## config.mk

```make
export PLATFORM = ihp-sg13g2
export DESIGN_NAME = ysyx_22040729_clint_mh
export DESIGN_NICKNAME = d
export VERILOG_FILES = /design/src/rtl/ysyx_22040729_clint_pkg.sv /design/src/rtl/ysyx_22040729_clint_hart.sv /design/src/rtl/ysyx_22040729_clint_mh.sv
export SDC_FILE = /design/constraint.sdc
export NUM_CORES = 1
export LEC_CHECK = 0
export ABC_AREA = 1
export BUFFER_PORTS_ARGS = -buffer_cell sg13g2_buf_4
export CORE_UTILIZATION = 53
export DETAILED_ROUTE_END_ITERATION = 10
export PLACE_DENSITY = 0.82
export REMOVE_ABC_BUFFERS = 1
export SYNTH_ARGS = -nofsm -noshare
export SYNTH_HDL_FRONTEND = slang
export SYNTH_SLANG_ARGS = --single-unit
export TNS_END_PERCENT = 50
```

## constraint.sdc

```tcl
create_clock -name clk -period 1.7 [get_ports clk]
set_input_delay 0.085 -clock clk [delete_from_list [all_inputs] [get_ports clk]]
set_output_delay 0.085 -clock clk [all_outputs]
set_load 0.1 [all_outputs]
```

## src/rtl/ysyx_22040729_clint_pkg.sv

```systemverilog
// Shared CLINT address map and the byte-masked write helper used by the top
// and the per-hart register block.
package ysyx_22040729_clint_pkg;

  localparam int XLEN = 64;

  localparam logic [47:0] CLINT_BASE    = 48'h200;
  localparam logic [15:0] MSIP_BASE     = 16'h0000;
  localparam logic [15:0] MTIMECMP_BASE = 16'h4000;
  localparam logic [15:0] MTIME_OFF     = 16'hbff8;

  function automatic logic [XLEN-1:0] apply_wmask(input logic [XLEN-1:0] old_val,
                                                  input logic [XLEN-1:0] wdata,
                                                  input logic [7:0]      wmask);
    logic [XLEN-1:0] res;
    res = old_val;
    for (int b = 0; b < 8; b++) begin
      if (wmask[b]) res[8*b +: 8] = wdata[8*b +: 8];
    end
    return res;
  endfunction

endpackage

```

## src/rtl/ysyx_22040729_clint_hart.sv

```systemverilog
// Per-hart CLINT state: mtimecmp and msip, with the registered timer compare
// and the software interrupt derived from them.
module ysyx_22040729_clint_hart
  import ysyx_22040729_clint_pkg::*;
(
  input  logic            clk,
  input  logic            rst,
  input  logic [XLEN-1:0] mtime,
  input  logic            cmp_we,
  input  logic            msip_we,
  input  logic [XLEN-1:0] wdata,
  input  logic [7:0]      wmask,
  output logic [XLEN-1:0] mtimecmp,
  output logic            msip,
  output logic            tirq,
  output logic            sirq
);

  // NOTE: sequential state uses non-blocking assignments so every flop samples
  // the pre-edge values of its neighbours, which is what makes tirq compare
  // last cycle's mtime against last cycle's mtimecmp.
  // NOTE: mtimecmp resets to all-ones so no timer interrupt fires before
  // software programs it; a zero reset would assert tirq immediately.
  always_ff @(posedge clk or negedge rst) begin
    if (!rst) begin
      mtimecmp <= '1;
      msip     <= 1'b0;
      tirq     <= 1'b0;
    end else begin
      if (cmp_we)             mtimecmp <= apply_wmask(mtimecmp, wdata, wmask);
      if (msip_we && wmask[0]) msip    <= wdata[0];
      tirq <= (mtime >= mtimecmp);
    end
  end

  assign sirq = msip;

endmodule

```

## src/rtl/ysyx_22040729_clint_mh.sv

```systemverilog
// Multi-hart CLINT: shared prescaled mtime, per-hart mtimecmp/msip, and a
// single-cycle-latency register read port.
module ysyx_22040729_clint_mh
  import ysyx_22040729_clint_pkg::*;
#(
  parameter int NHART      = 2,
  parameter int TICK_COUNT = 'h100,
  parameter int DATA_WIDTH = 64
) (
  input  logic                  clk,
  input  logic                  rst,
  input  logic                  clint_req,
  input  logic [63:0]           clint_addr,
  input  logic                  clint_wen,
  input  logic [DATA_WIDTH-1:0] clint_wdata,
  input  logic [7:0]            clint_wmask,
  output logic [DATA_WIDTH-1:0] clint_rdata,
  output logic                  clint_rvalid,
  input  logic                  clint_halt,
  output logic [NHART-1:0]      clint_tirq,
  output logic [NHART-1:0]      clint_sirq
);

  localparam int PW = (TICK_COUNT > 1) ? $clog2(TICK_COUNT) : 1;
  localparam logic [PW-1:0] TICK_LAST = PW'(TICK_COUNT - 1);

  logic [15:0]     offset;
  logic            sel, wr, rd;
  logic            mtime_hit;
  logic [NHART-1:0] msip_hit, cmp_hit, msip_q;
  logic [XLEN-1:0] mtimecmp_q [NHART];
  logic [XLEN-1:0] mtime_q;
  logic [PW-1:0]   presc_q;
  logic            tick;
  logic [XLEN-1:0] rd_mux;

  assign offset    = clint_addr[15:0];
  assign sel       = clint_req && (clint_addr[63:16] == CLINT_BASE);
  assign wr        = sel && clint_wen;
  assign rd        = sel && !clint_wen;
  assign mtime_hit = (offset == MTIME_OFF);
  assign tick      = !clint_halt && (presc_q == TICK_LAST);

  always_ff @(posedge clk or negedge rst) begin
    if (!rst) begin
      presc_q <= '0;
      mtime_q <= '0;
    end else begin
      if (!clint_halt) presc_q <= tick ? '0 : presc_q + PW'(1);
      // A software write wins over a coinciding tick; the prescaler still wraps.
      if (wr && mtime_hit) mtime_q <= apply_wmask(mtime_q, clint_wdata, clint_wmask);
      else if (tick)       mtime_q <= mtime_q + 64'd1;
    end
  end

  for (genvar g = 0; g < NHART; g++) begin : g_hart
    assign msip_hit[g] = (offset == MSIP_BASE + 16'(4 * g));
    assign cmp_hit[g]  = (offset == MTIMECMP_BASE + 16'(8 * g));

    ysyx_22040729_clint_hart u_hart (
      .clk      (clk),
      .rst      (rst),
      .mtime    (mtime_q),
      .cmp_we   (wr && cmp_hit[g]),
      .msip_we  (wr && msip_hit[g]),
      .wdata    (clint_wdata),
      .wmask    (clint_wmask),
      .mtimecmp (mtimecmp_q[g]),
      .msip     (msip_q[g]),
      .tirq     (clint_tirq[g]),
      .sirq     (clint_sirq[g])
    );
  end

  // NOTE: rd_mux is defaulted before any conditional assignment so the
  // combinational block can never infer a latch for unmapped offsets.
  always_comb begin
    rd_mux = '0;
    if (mtime_hit) rd_mux = mtime_q;
    for (int i = 0; i < NHART; i++) begin
      if (msip_hit[i]) rd_mux = {63'b0, msip_q[i]};
      if (cmp_hit[i])  rd_mux = mtimecmp_q[i];
    end
  end

  always_ff @(posedge clk or negedge rst) begin
    if (!rst) begin
      clint_rvalid <= 1'b0;
      clint_rdata  <= '0;
    end else begin
      clint_rvalid <= rd;
      clint_rdata  <= rd ? rd_mux : '0;
    end
  end

endmodule

```

## Yosys cells after proc, flatten, opt, wreduce, memory -nomap -nowiden

Index checks and enable logic that the tools add are counted.
Widths: inputs -> output; s select.

| storage, ports and cells | value |
|---|---|
| register bits | 269 |
| logic and storage cells | 105 |
| input bits | 141 |

| operators by class | value |
|---|---|
| $add $sub $neg | 2 |
| equality and inequality tests | 14 |
| reduce and logical (&&, ||, !) cells | 39 |
| muxes and demuxes | 17 |
| $lt $le $gt $ge | 2 |

Operators by type and width:

| kind | count |
|---|---|
| $mux 64 | 8 |
| $ge 64x64->1 | 2 |
| $mux 8 | 9 |
| $add 64x1->64 const B | 1 |
| $eq 48x10->1 const B | 1 |
| $reduce_and 2->1 | 24 |
| $eq 16x15->1 const B | 2 |
| $eq 16x16->1 const B | 1 |
| $eq 16x3->1 const B | 1 |
| $logic_not 16->1 | 1 |
| $ne 2x2->1 const B | 8 |
| $logic_and 1x1->1 | 11 |
| $add 8x1->8 const B | 1 |
| $eq 8x8->1 const B | 1 |
| $logic_not 1->1 | 2 |
| $reduce_bool 2->1 | 1 |

## Depth between registers and ports, before layout

Gate-level depths: netlist of run 1.

| logic depth | value |
|---|---|
| depth in word-level cells | 7 |
| depth in mapped cells | 21 |
| depth with buffers taken out | 19 |

## Hierarchy

From an unflattened synthesis of run 1, not the netlist that was laid out.

| second synthesis, totals | value |
|---|---|
| cell total of the unflattened synthesis | 2,128 |
| area, all modules | 28,602.0 um^2 |

By module, submodules not included:

| module | instances | cells an instance | area an instance (um^2) | seq. area each (um^2) |
|---|---|---|---|---|
| ysyx_22040729_clint_mh | 1 | 1,038 | 14,551.9 | 6,711.5 |
| ysyx_22040729_clint_hart | 2 | 545 | 7,025.0 | 3,233.3 |

## Least setup slack after synthesis of run 1

No wires, ideal clock.

| path | value |
|---|---|
| path type | reg-to-reg |
| from | register mtime_q[0] |
| to | register mtime_q[62] |
| path buffers | 2 |
| period minus slack after synthesis | 1.900 ns |
| required time | 1.582 ns |
| cell stages (with the launch flop) | 22 |
| setup slack | -0.200 ns |
| arrival time | 1.782 ns |
| setup time | 0.118 ns |
| cell sequence | dfrbpq_1 buf_16 nand2_2 nor2_2 nand3_1 buf_4 nor2_2 nand2_1 nor2_2 nand2_2 nor3_2 nand4_1 nor2b_2 nand3_1 nor2b_2 nand2_2 nor3_2 nand2_2 nand2_1 nand3_1 nand2b_2 nand2_2 |

| on the way | value |
|---|---|
| word-level cells in the longest chain between the ends | 3 |

RTL lines:

| what | RTL line | text |
|---|---|---|
| from (decl) | ysyx_22040729_clint_mh.sv:32 | `logic [XLEN-1:0] mtime_q;` |
| from (signal assigned) | ysyx_22040729_clint_mh.sv:51 | `if (wr && mtime_hit) mtime_q <= apply_wmask(mtime_q, clint_wdata, clint_wmask);` |
| from (signal assigned) | ysyx_22040729_clint_mh.sv:52 | `else if (tick) mtime_q <= mtime_q + 64'd1;` |
| $add 64x1->64 | ysyx_22040729_clint_mh.sv:52 |  |
| $mux 64 | ysyx_22040729_clint_mh.sv:52 |  |
| $mux 64 | ysyx_22040729_clint_mh.sv:51 |  |

Every way passes these cells. The select of a mux whose other input is x is not followed.
A chain may end at the register's enable or synchronous reset.

## Final worst setup path of run 1

| path | value |
|---|---|
| from | register mtime_q[2] |
| to | register mtime_q[20] |

Same word-level chain as after synthesis.

==> run metrics, run 1 <==
top cell type's share of synthesized area 45.79%; vias in the first global route 16221; initial antenna violation count 0; vias 16776; Worst Hold Class in -> async; TNS Setup -5.503 ns; fin crit period 2.020 ns; clock insertion delay at the later pin of the skew report 0.31 ns; LEAKAGE 1329 nW; routed len/inst 27.37 um; f_max 495.1 MHz; cts bufs inserted 43; Yosys cell types 40; critical path launch point type flip-flop; failing checks setup timing; Chip Height 268.0 um; sequential share of the synthesized area 45.79%; post-route setup slack -0.3198 ns; pins over their fanout limit 0; Post-Syn Instances 2091; slew margin rel. 86.26%; root buf cell buf_8; syn_area_per_cell 13.76 um^2; gp weighted congestion 0.6029; DPL Wire Length 55.43 mm; PwrDens 405.4 nW/um^2; Clock power frac 38.7%; status finished, violations left; fin cells 2606; list of most frequent post-synthesis cells nand2_1, o21ai_1, dfrbpq_1; GRT Residual Overflow 0; Worst R2R Path Depth 23; Final setup viols 32; Comb power frac 3.8%; Yosys reg bits 269; Max Slew Vio Count 0; maximum root-to-sink buffer count 3; YS warnings 1; CP Class reg -> reg; Initial Util 53.73%; P_int 0.01271 W; Post-Route WL 71.32 mm; H-tree depth 3; Critical Path Sink Type flip-flop; n_diodes 0; top post-synthesis cells by area dfrbpq_1, nand2_1, o21ai_1, inv_1, a22oi_1; WHS 0.04065 ns; Starting DRT DRC Count 1392; global router's overall resource usage 12.64%; leading area contributor after synthesis dfrbpq_1; Net Sw Frac 14.81%; RSZ-0062 raised after global routing true; Top Ports 210; Num Clock Sinks 269; dpl cells 2465; dpl ws -0.3409 ns; largest net degree at the start of global routing 9; core area 53570 um^2; First-pass DRT Iterations 5; vias per cell 6.437; ys flop type dfrbpq_1; tap cell count 0; DRC Markers 0; clock skew 0.01502 ns; port buffer count 209; Antenna Nets Post-Route 0; worst vdd ir 12.46 mV; Worst Path Required 1.88 ns; Rows 61; Mapped Area 28780 um^2; first-pass GRT wire length 109.8 mm; share of cells above drive strength 1 15.73%; Die W 268.0 um; Final Hold Viols 0; Final Util 68.69%; Worst-path clk slew 0.03 ns; sw power 0.002209 W; period utilisation layout 118.8%; CTS tree built; Reg power frac 57.5%; max-cap violations 0; Slew @ Worst Pin 0.3446 ns; nets 2742; CP Max Fanout 3; die area 71840 um^2; WP data arrival 2.20 ns; count leader, synth nand2_1; P&R area growth vs syn 27.84%
state kept, by name (all words and copies together) (netlist names):
signal / count
presc_q: 8
g_hart.u_hart.tirq: 2
g_hart.u_hart.msip: 2
clint_rvalid: 1
g_hart.u_hart.mtimecmp: 128
mtime_q: 64
clint_rdata: 64
final timing paths:
kind                                                 end  slack (ns)            from
max                                          mtime_q[20]       -0.32      mtime_q[2]
min                        g_hart[0].u_hart.mtimecmp[63]        0.04             rst
max reg2reg                                  mtime_q[20]       -0.32      mtime_q[2]
min reg2reg                                   presc_q[5]        0.29      presc_q[5]
max in group asynchronous                clint_rdata[52]        1.00             rst
min in group clk                             mtime_q[18]        0.04  clint_wmask[2]
critical path: stages, from the launching register on:
cell      delay, ns
dfrbpq_2       0.22
inv_8          0.03
nor2_2         0.06
nand3_1        0.14
nor2_2         0.13
nand2_2        0.07
nor2_2         0.09
inv_2          0.06
buf_1          0.07
buf_1          0.06
buf_1          0.08
buf_1          0.08
buf_1          0.07
buf_1          0.07
buf_1          0.07
buf_1          0.06
buf_1          0.07
buf_1          0.07
buf_1          0.06
buf_1          0.06
nand2_1        0.04
nand3_1        0.09
a21o_1         0.12
o21ai_1        0.03
per-stage QoR:
stage | cell area (um^2) | total power (W)
5_1_grt | 36800 | 0.01519
4_1_cts | 36670 | 0.01491
2_1_floorplan | 27230 | 0.008715
3_3_place_gp | 33310 | 0.009072
6_report | 36800 | 0.01492
3_5_place_dp | 33310 | 0.009090
per-layer routing:
metal   routed length [um]  vias to the layer above  track usage (%)  share of wire, %
Metal5                  68                        -                0             0.095
Metal4                5849                       23            1.131               8.2
Metal3               31350                      905            19.88                44
Metal2               34050                     7695            30.80                48
Metal1                   -                     8153                -                 -
cell families (layout without fill, tap and decap cells):
kind of cell | count (synthesis) | after routing | synth area share [%]
xor gates and xnor gates | 37 | 37 | 1.866
muxes | 2 | 2 | 0.1261
buffers and inverters | 426 | 941 | 10.28
DFF | 269 | 269 | 45.79
AOI/OAI and AO/OA | 561 | 561 | 18.98
and+or+nand+nor | 796 | 796 | 22.96
area by class of cell:
cell class              instances  area, um^2
flip-flops and latches        269       13180
clock buffers                  50        2050
fillers                      2511       16770
multi-input cells            1396       12760
inverters                     253        1419
repair buffers                638        7390
repair_timing:
item                                    in CTS  in global routing
endpoints found under the hold margin      144                  1
hold buffers                                68                  1
setup buffers                               21                 19
pin swaps                                    3                 10
endpoints found under the setup margin      54                 63
gates resized for setup                     22                 28
power groups by stage:
stage | Clock (W) | Sequential, W | Combinational (W)
final | 0.00577 | 0.00858 | 0.000568
after detailed placement | 0 | 0.00864 | 0.000449
after global routing | 0.00601 | 0.00858 | 0.000606
after global placement | 0 | 0.00864 | 0.000434
after CTS | 0.00578 | 0.00858 | 0.000560
after floorplan | 0 | 0.00864 | 0.0000750
cell usage in the layout, fill, tap and decap left out, types with 9 or more instances in the layout:
cell             n
buf_8           34
nand2b_1        36
nand3_1         42
nand4_1         28
a22oi_1        102
nor4_1          27
nand3b_1        12
nor2b_1         13
dlygate4sd3_1   69
dfrbpq_1       267
a21oi_1        118
o21ai_1        293
inv_1          240
buf_16          41
nand2_1        401
inv_2           10
buf_4          226
nor3_1          59
a21o_1          35
nand2_2         21
nor2_2          14
nor2_1          99
buf_2           35
a221oi_1        10
buf_1          283
and2_1           9
nor3_2          12
xnor2_1         33
Power figures use the tool's default switching activity.
==> run 2, diff against run 1 <==
--- a/config.mk
+++ b/config.mk
@@ -7,11 +7,14 @@
 export LEC_CHECK = 0
 export ABC_AREA = 1
 export BUFFER_PORTS_ARGS = -buffer_cell sg13g2_buf_4
+export CORE_ASPECT_RATIO = 0.9
 export CORE_UTILIZATION = 53
 export DETAILED_ROUTE_END_ITERATION = 10
+export MAX_ROUTING_LAYER = Metal4
 export PLACE_DENSITY = 0.82
 export REMOVE_ABC_BUFFERS = 1
 export SYNTH_ARGS = -nofsm -noshare
 export SYNTH_HDL_FRONTEND = slang
+export SYNTH_HIERARCHICAL = 1
 export SYNTH_SLANG_ARGS = --single-unit
 export TNS_END_PERCENT = 50
==> run 2 against run 1 <==
  * The flow still finishes with violations (setup timing)
  * Utilization up 3.4 points
  * Cell area rose by 3.2%
  * Register-to-register slack got worse by 0.02 ns
  * Clock skew down 0.0032 ns
  * Global-route usage is 5.9 points higher
  * Via count grew 6.7%
  * Total power rose by 0.38%
  * Sequential cell count unchanged
  * Routed wire length up 5.1%
  * Critical path type unchanged
==> run metrics, run 2 <==
CP Cell Sequence nand3_1 -> nor3_2 -> buf_1 -> nand3_1 -> nor2b_2 -> nand3_1 -> nor3_2 -> nand3_1 -> nor3_2 -> nand4_1 -> buf_2 -> nor2b_2 -> nand2b_1 -> nand3_1 -> nand2b_1 -> o21ai_1; DPL Wire Length 57.02 mm; Critical Path Sink Type flip-flop; Mapped Area 28610 um^2; initial antenna violation count 0; tap cell count 0; gp weighted congestion 0.6286; Final Util 72.12%; top cell type's share of synthesized area 46.07%; sequential share of the synthesized area 46.07%; PwrDens 394.4 nW/um^2; vias per cell 6.455; GRT Residual Overflow 0; Top Ports 210; status finished, violations left; routed len/inst 27.03 um; Setup crit start mtime_q[2]; CP Max Fanout 4; post-route setup slack -0.3443 ns; placed instance area 34200 um^2; largest net degree at the start of global routing 9; Largest register FFs 128; Antenna Nets Post-Route 0; Final Total Pwr 0.01497 W; fill cell count 2291; vias in the first global route 17226; LEAKAGE 1228 nW; max-cap violations 0; Yosys reg bits 269; register bank with the most flops g_hart.u_hart/mtimecmp; share of cells above drive strength 1 17.78%; critical path launch point type flip-flop; vias 17894; YS warnings 5; First-pass DRT Iterations 6; Worst R2R Path Depth 16; commonest non-fill, non-tap cells in the layout nand2_1, inv_1, o21ai_1; count leader, synth nand2_1; leading area contributor after synthesis dfrbpq_1; port buffer count 209; CP max stage delay 0.18 ns; nets 2908; Worst Path Required 1.88 ns; failing checks setup timing; Slowest-stage cell, CP dfrbpq_1; Rows 57; Yosys cell types 36; Final setup viols 43; Slew @ Worst Pin 0.2969 ns; f_max 489.2 MHz; Worst Hold Class in -> async; worst reg2reg path startpoint mtime_q[2]; maximum root-to-sink buffer count 3; Worst-path clk slew 0.03 ns; Post-Route WL 74.93 mm; Chip Height 255.4 um; clock insertion delay at the later pin of the skew report 0.31 ns; number of buffer and inverter stages on the critical path 2; Starting DRT DRC Count 1559; fin cells 2772; worst vdd ir 10.38 mV; list of most frequent post-synthesis cells nand2_1, inv_1, o21ai_1; design area 37960 um^2; worst reg2reg path endpoint mtime_q[56]; syn_area_per_cell 13.44 um^2; Final Hold Viols 0; P&R area growth vs syn 32.72%; CP Class reg -> reg; RSZ-0062 raised after global routing true; global router's overall resource usage 18.56%; crit-path leading delay family simple AND/OR/NAND/NOR gates; Largest regs g_hart.u_hart/mtimecmp x128, clint_rdata x64, mtime_q x64; Max Slew Vio Count 0; core area 52640 um^2; Num Clock Sinks 269; CTS tree built; Initial Util 54.34%; most used cell, CP nand3_1; Die W 279.9 um; n_diodes 0; dpl cells 2613; pins over their fanout limit 0; top post-synthesis cells by area dfrbpq_1, nand2_1, o21ai_1, inv_1, a21oi_1; ys flop type dfrbpq_1; WP data arrival 2.23 ns; commonest non-fill, non-tap cell in the layout nand2_1; die area 71480 um^2; WP depth 16; slew margin rel. 88.16%; cts bufs inserted 43; Post-Syn Instances 2128; period utilisation layout 120.2%; fin crit period 2.044 ns; Worst Setup EP mtime_q[56]; first-pass GRT wire length 116.4 mm; DRC Markers 0; r2r setup slk -0.34 ns; root buf cell buf_8; clock skew 0.01179 ns; H-tree depth 3
==> run 2: worst min path at each step <==
| stage | depth (start not counted) | end | from |
|---|---|---|---|
| after global routing | 1 | clint_rdata[26] | rst |
| after global placement | 2 | clint_rvalid | clint_wen |
| final | 1 | clint_rdata[26] | rst |
| after floorplan | 1 | clint_rvalid | clint_wen |
| after CTS | 1 | clint_rdata[26] | rst |
| after detailed placement | 2 | clint_rvalid | clint_wen |
==> run 2: where the power goes <==
group          internal (W)  switching, W  total, W
sequential          0.00855     0.0000306   0.00858
clock               0.00383       0.00195   0.00579
combinational      0.000343      0.000263  0.000607
==> run 2: what timing repair did <==
item	4_1_cts	5_1_grt
endpoints found under the hold margin	148	0
endpoints found under the setup margin	57	98
gates resized for setup	25	54
hold buffers	66	0
setup buffers	34	26
pin swaps	10	35
==> run 2: kinds of logic (layout without fill, tap and decap cells) <==
family	count (synthesis)	count (layout)	share of synthesized area [%]
and+or+nand+nor	853	853	25.06
AOI/OAI and AO/OA	555	555	18.57
buffers and inverters	421	1065	8.748
DFF	269	269	46.07
xor gates and xnor gates	28	28	1.421
muxes	2	2	0.1269
==> run 2: cell type report <==
type | count | area (um^2) | area share, %
Clock buffer | 50 | 2050 | 5.400
Inverter | 347 | 1956 | 5.152
Multi-Input combinational cell | 1438 | 13160 | 34.67
Sequential cell | 269 | 13180 | 34.71
Timing Repair Buffer | 668 | 7617 | 20.06
==> run 2: metal layers <==
layer	track usage [%]	vias up	wire length, um
Metal4	1.526	0	7712
Metal2	33.55	8166	35950
Metal5	-	-	0
Metal3	20.21	1186	31270
Metal1	-	8542	-
==> run 2: stage by stage <==
step / TNS, ns / setup WS, ns / hold WS (ns)
2_1_floorplan: -298.61 / -1.713 / 0.1494
3_3_place_gp: -5.240 / -0.1832 / 0.2344
3_5_place_dp: -14.03 / -0.2544 / 0.2347
4_1_cts: -5.955 / -0.2535 / 0.01845
5_1_grt: -15.61 / -0.5015 / 0.005731
6_report: -9.431 / -0.3443 / 0.03116
==> run 3, diff against run 2 <==
--- a/config.mk
+++ b/config.mk
@@ -12,7 +12,9 @@
 export DETAILED_ROUTE_END_ITERATION = 10
 export MAX_ROUTING_LAYER = Metal4
 export PLACE_DENSITY = 0.82
+export RECOVER_POWER = 25
 export REMOVE_ABC_BUFFERS = 1
+export SKIP_CTS_REPAIR_TIMING = 1
 export SYNTH_ARGS = -nofsm -noshare
 export SYNTH_HDL_FRONTEND = slang
 export SYNTH_HIERARCHICAL = 1
==> run 3 against run 2 <==
  * The run still ends with setup timing unresolved
  * Sequential power hardly changed
  * Final cell count is 0.94% lower
  * Sequential share of layout area rose by 0.20 points
  * Register-to-register slack got worse by 0.03 ns
  * Count of clock-buffer cells in the layout unchanged
  * Clock power is essentially flat
  * Combinational power is 1% lower
  * Largest cell class unchanged
==> run metrics, run 3 (synthesis results as in run 2) <==
Critical Path Sink Type flip-flop; post-route setup slack -0.3734 ns; Chip Height 255.4 um; period utilisation layout 122.0%; port buffer count 209; WHS 0.05004 ns; fin crit period 2.073 ns; f_max 482.3 MHz; r2r setup slk -0.37 ns; Final Hold Viols 0; tap cell count 0; Num Clock Sinks 269; Largest regs g_hart.u_hart/mtimecmp x128, clint_rdata x64, mtime_q x64; clock skew 0.01193 ns; largest net degree at the start of global routing 9; Die W 279.9 um; slew margin rel. 87.56%; n_diodes 0; maximum root-to-sink buffer count 3; Slowest-stage cell, CP nand4_1; hold depth 3; gp weighted congestion 0.6286; worst min-delay path startpoint clint_wmask[0]; dpl cells 2613; status finished, violations left; cts bufs inserted 43; failing checks setup timing; First-pass DRT Iterations 7; RSZ-0062 raised after global routing true; P&R area growth vs syn 31.97%; Comb power frac 4.0%; DPL Wire Length 57.02 mm; register bank with the most flops g_hart.u_hart/mtimecmp; Worst Path Required 1.88 ns; vias 17609; Worst-path clk slew 0.03 ns; first-pass GRT wire length 110.6 mm; CP Class reg -> reg; Antenna Nets Post-Route 0; max-cap violations 0; die area 71480 um^2; PwrDens 396.3 nW/um^2; worst vdd ir 10.22 mV; CP max stage delay 0.19 ns; pins over their fanout limit 0; CTS tree built; Clock power frac 38.6%; Slew @ Worst Pin 0.3120 ns; LEAKAGE 1238 nW; initial antenna violation count 0; WP data arrival 2.25 ns; root buf cell buf_8; P_int 0.01272 W; Worst R2R Path Depth 16; sw power 0.002238 W; worst reg2reg path endpoint mtime_q[46]; Top Ports 210; commonest non-fill, non-tap cell in the layout nand2_1; GRT Residual Overflow 0; CP Max Fanout 4; number of buffer and inverter stages on the critical path 2; Net Sw Frac 14.96%; Worst Hold Class in -> reg; H-tree depth 3; Initial Util 54.34%; commonest non-fill, non-tap cells in the layout nand2_1, inv_1, o21ai_1; vias per cell 6.413; fin cells 2746; Final setup viols 40; Max Slew Vio Count 0; share of cells above drive strength 1 17.30%; vias in the first global route 16471; core area 52640 um^2; clock insertion delay at the later pin of the skew report 0.31 ns; worst reg2reg path startpoint mtime_q[1]; nets 2882; Starting DRT DRC Count 1526; crit-path leading delay family simple AND/OR/NAND/NOR gates; global router's overall resource usage 17.65%; routed len/inst 26.90 um; Rows 57; Hold Path Sink g_hart[1].u_hart/msip; Reg power frac 57.4%; TNS Setup -8.385 ns; Post-Route WL 73.86 mm; CP Cell Sequence nand3_1 -> nor3_2 -> nand4_1 -> buf_4 -> nor3_2 -> nand2b_2 -> nor2_2 -> nand2_2 -> nor3_2 -> nand2_2 -> nor2b_2 -> nand3_1 -> buf_4 -> o21ai_1 -> a21oi_1 -> a21oi_2; most used cell, CP nor3_2; critical path launch point type flip-flop; Largest register FFs 128; DRC Markers 0
-- run 3: changes by cell type in the layout (fill, tap and decap cells not counted), sizes merged --
cell  change
buf      -26
-- run 3: layout make-up --
type,instances,area [um^2]
clock buffers,50,2050
fillers,2313,14890
inverters,347,1963
multi-input cells,1438,13130
flip-flops and latches,269,13180
repair buffers,642,7434
-- run 3: tightest hold or removal path, stage by stage --
cell	delay (ns)
buf_4	0.07
nand2_1	0.05
mux2_1	0.09
-- run 3: worst max path at each step --
stage,start,endpoint,depth (start not counted)
final,mtime_q[1],mtime_q[46],16
after global routing,mtime_q[0],mtime_q[46],16
after CTS,mtime_q[2],mtime_q[40],17
after detailed placement,mtime_q[1],mtime_q[40],17
after global placement,mtime_q[2],mtime_q[40],17
after floorplan,clint_addr[11],g_hart[0].u_hart/mtimecmp[10],7
-- run 3: power groups by stage --
| stage | Clock, W | Sequential, W | Combinational (W) |
|---|---|---|---|
| global route | 0.00603 | 0.00858 | 0.000645 |
| CTS | 0.00578 | 0.00858 | 0.000490 |
| floorplan | 0 | 0.00865 | 0.0000834 |
| finish | 0.00578 | 0.00858 | 0.000598 |
| detailed placement | 0 | 0.00865 | 0.000486 |
| global placement | 0 | 0.00865 | 0.000474 |
-- run 3: metrics by stage --
stage	util (%)	area (um^2)	setup WS (ns)	total power, W
final	71.72	37750	-0.3734	0.01496
after global routing	71.72	37750	-0.5469	0.01526
after CTS	68.87	36250	-0.2652	0.01484
after detailed placement	64.97	34200	-0.2544	0.009133
after global placement	64.96	34190	-0.1832	0.009119
after floorplan	-	28050	-1.713	0.008733
-- run 3: metal layers --
| metal | GRT usage (%) | vias to the layer above | routed length [um] |
|---|---|---|---|
| Metal1 | - | 8488 | - |
| Metal2 | 31.73 | 8016 | 36050 |
| Metal4 | 1.025 | 0 | 6767 |
| Metal3 | 19.69 | 1105 | 31040 |
| Metal5 | - | - | 0 |
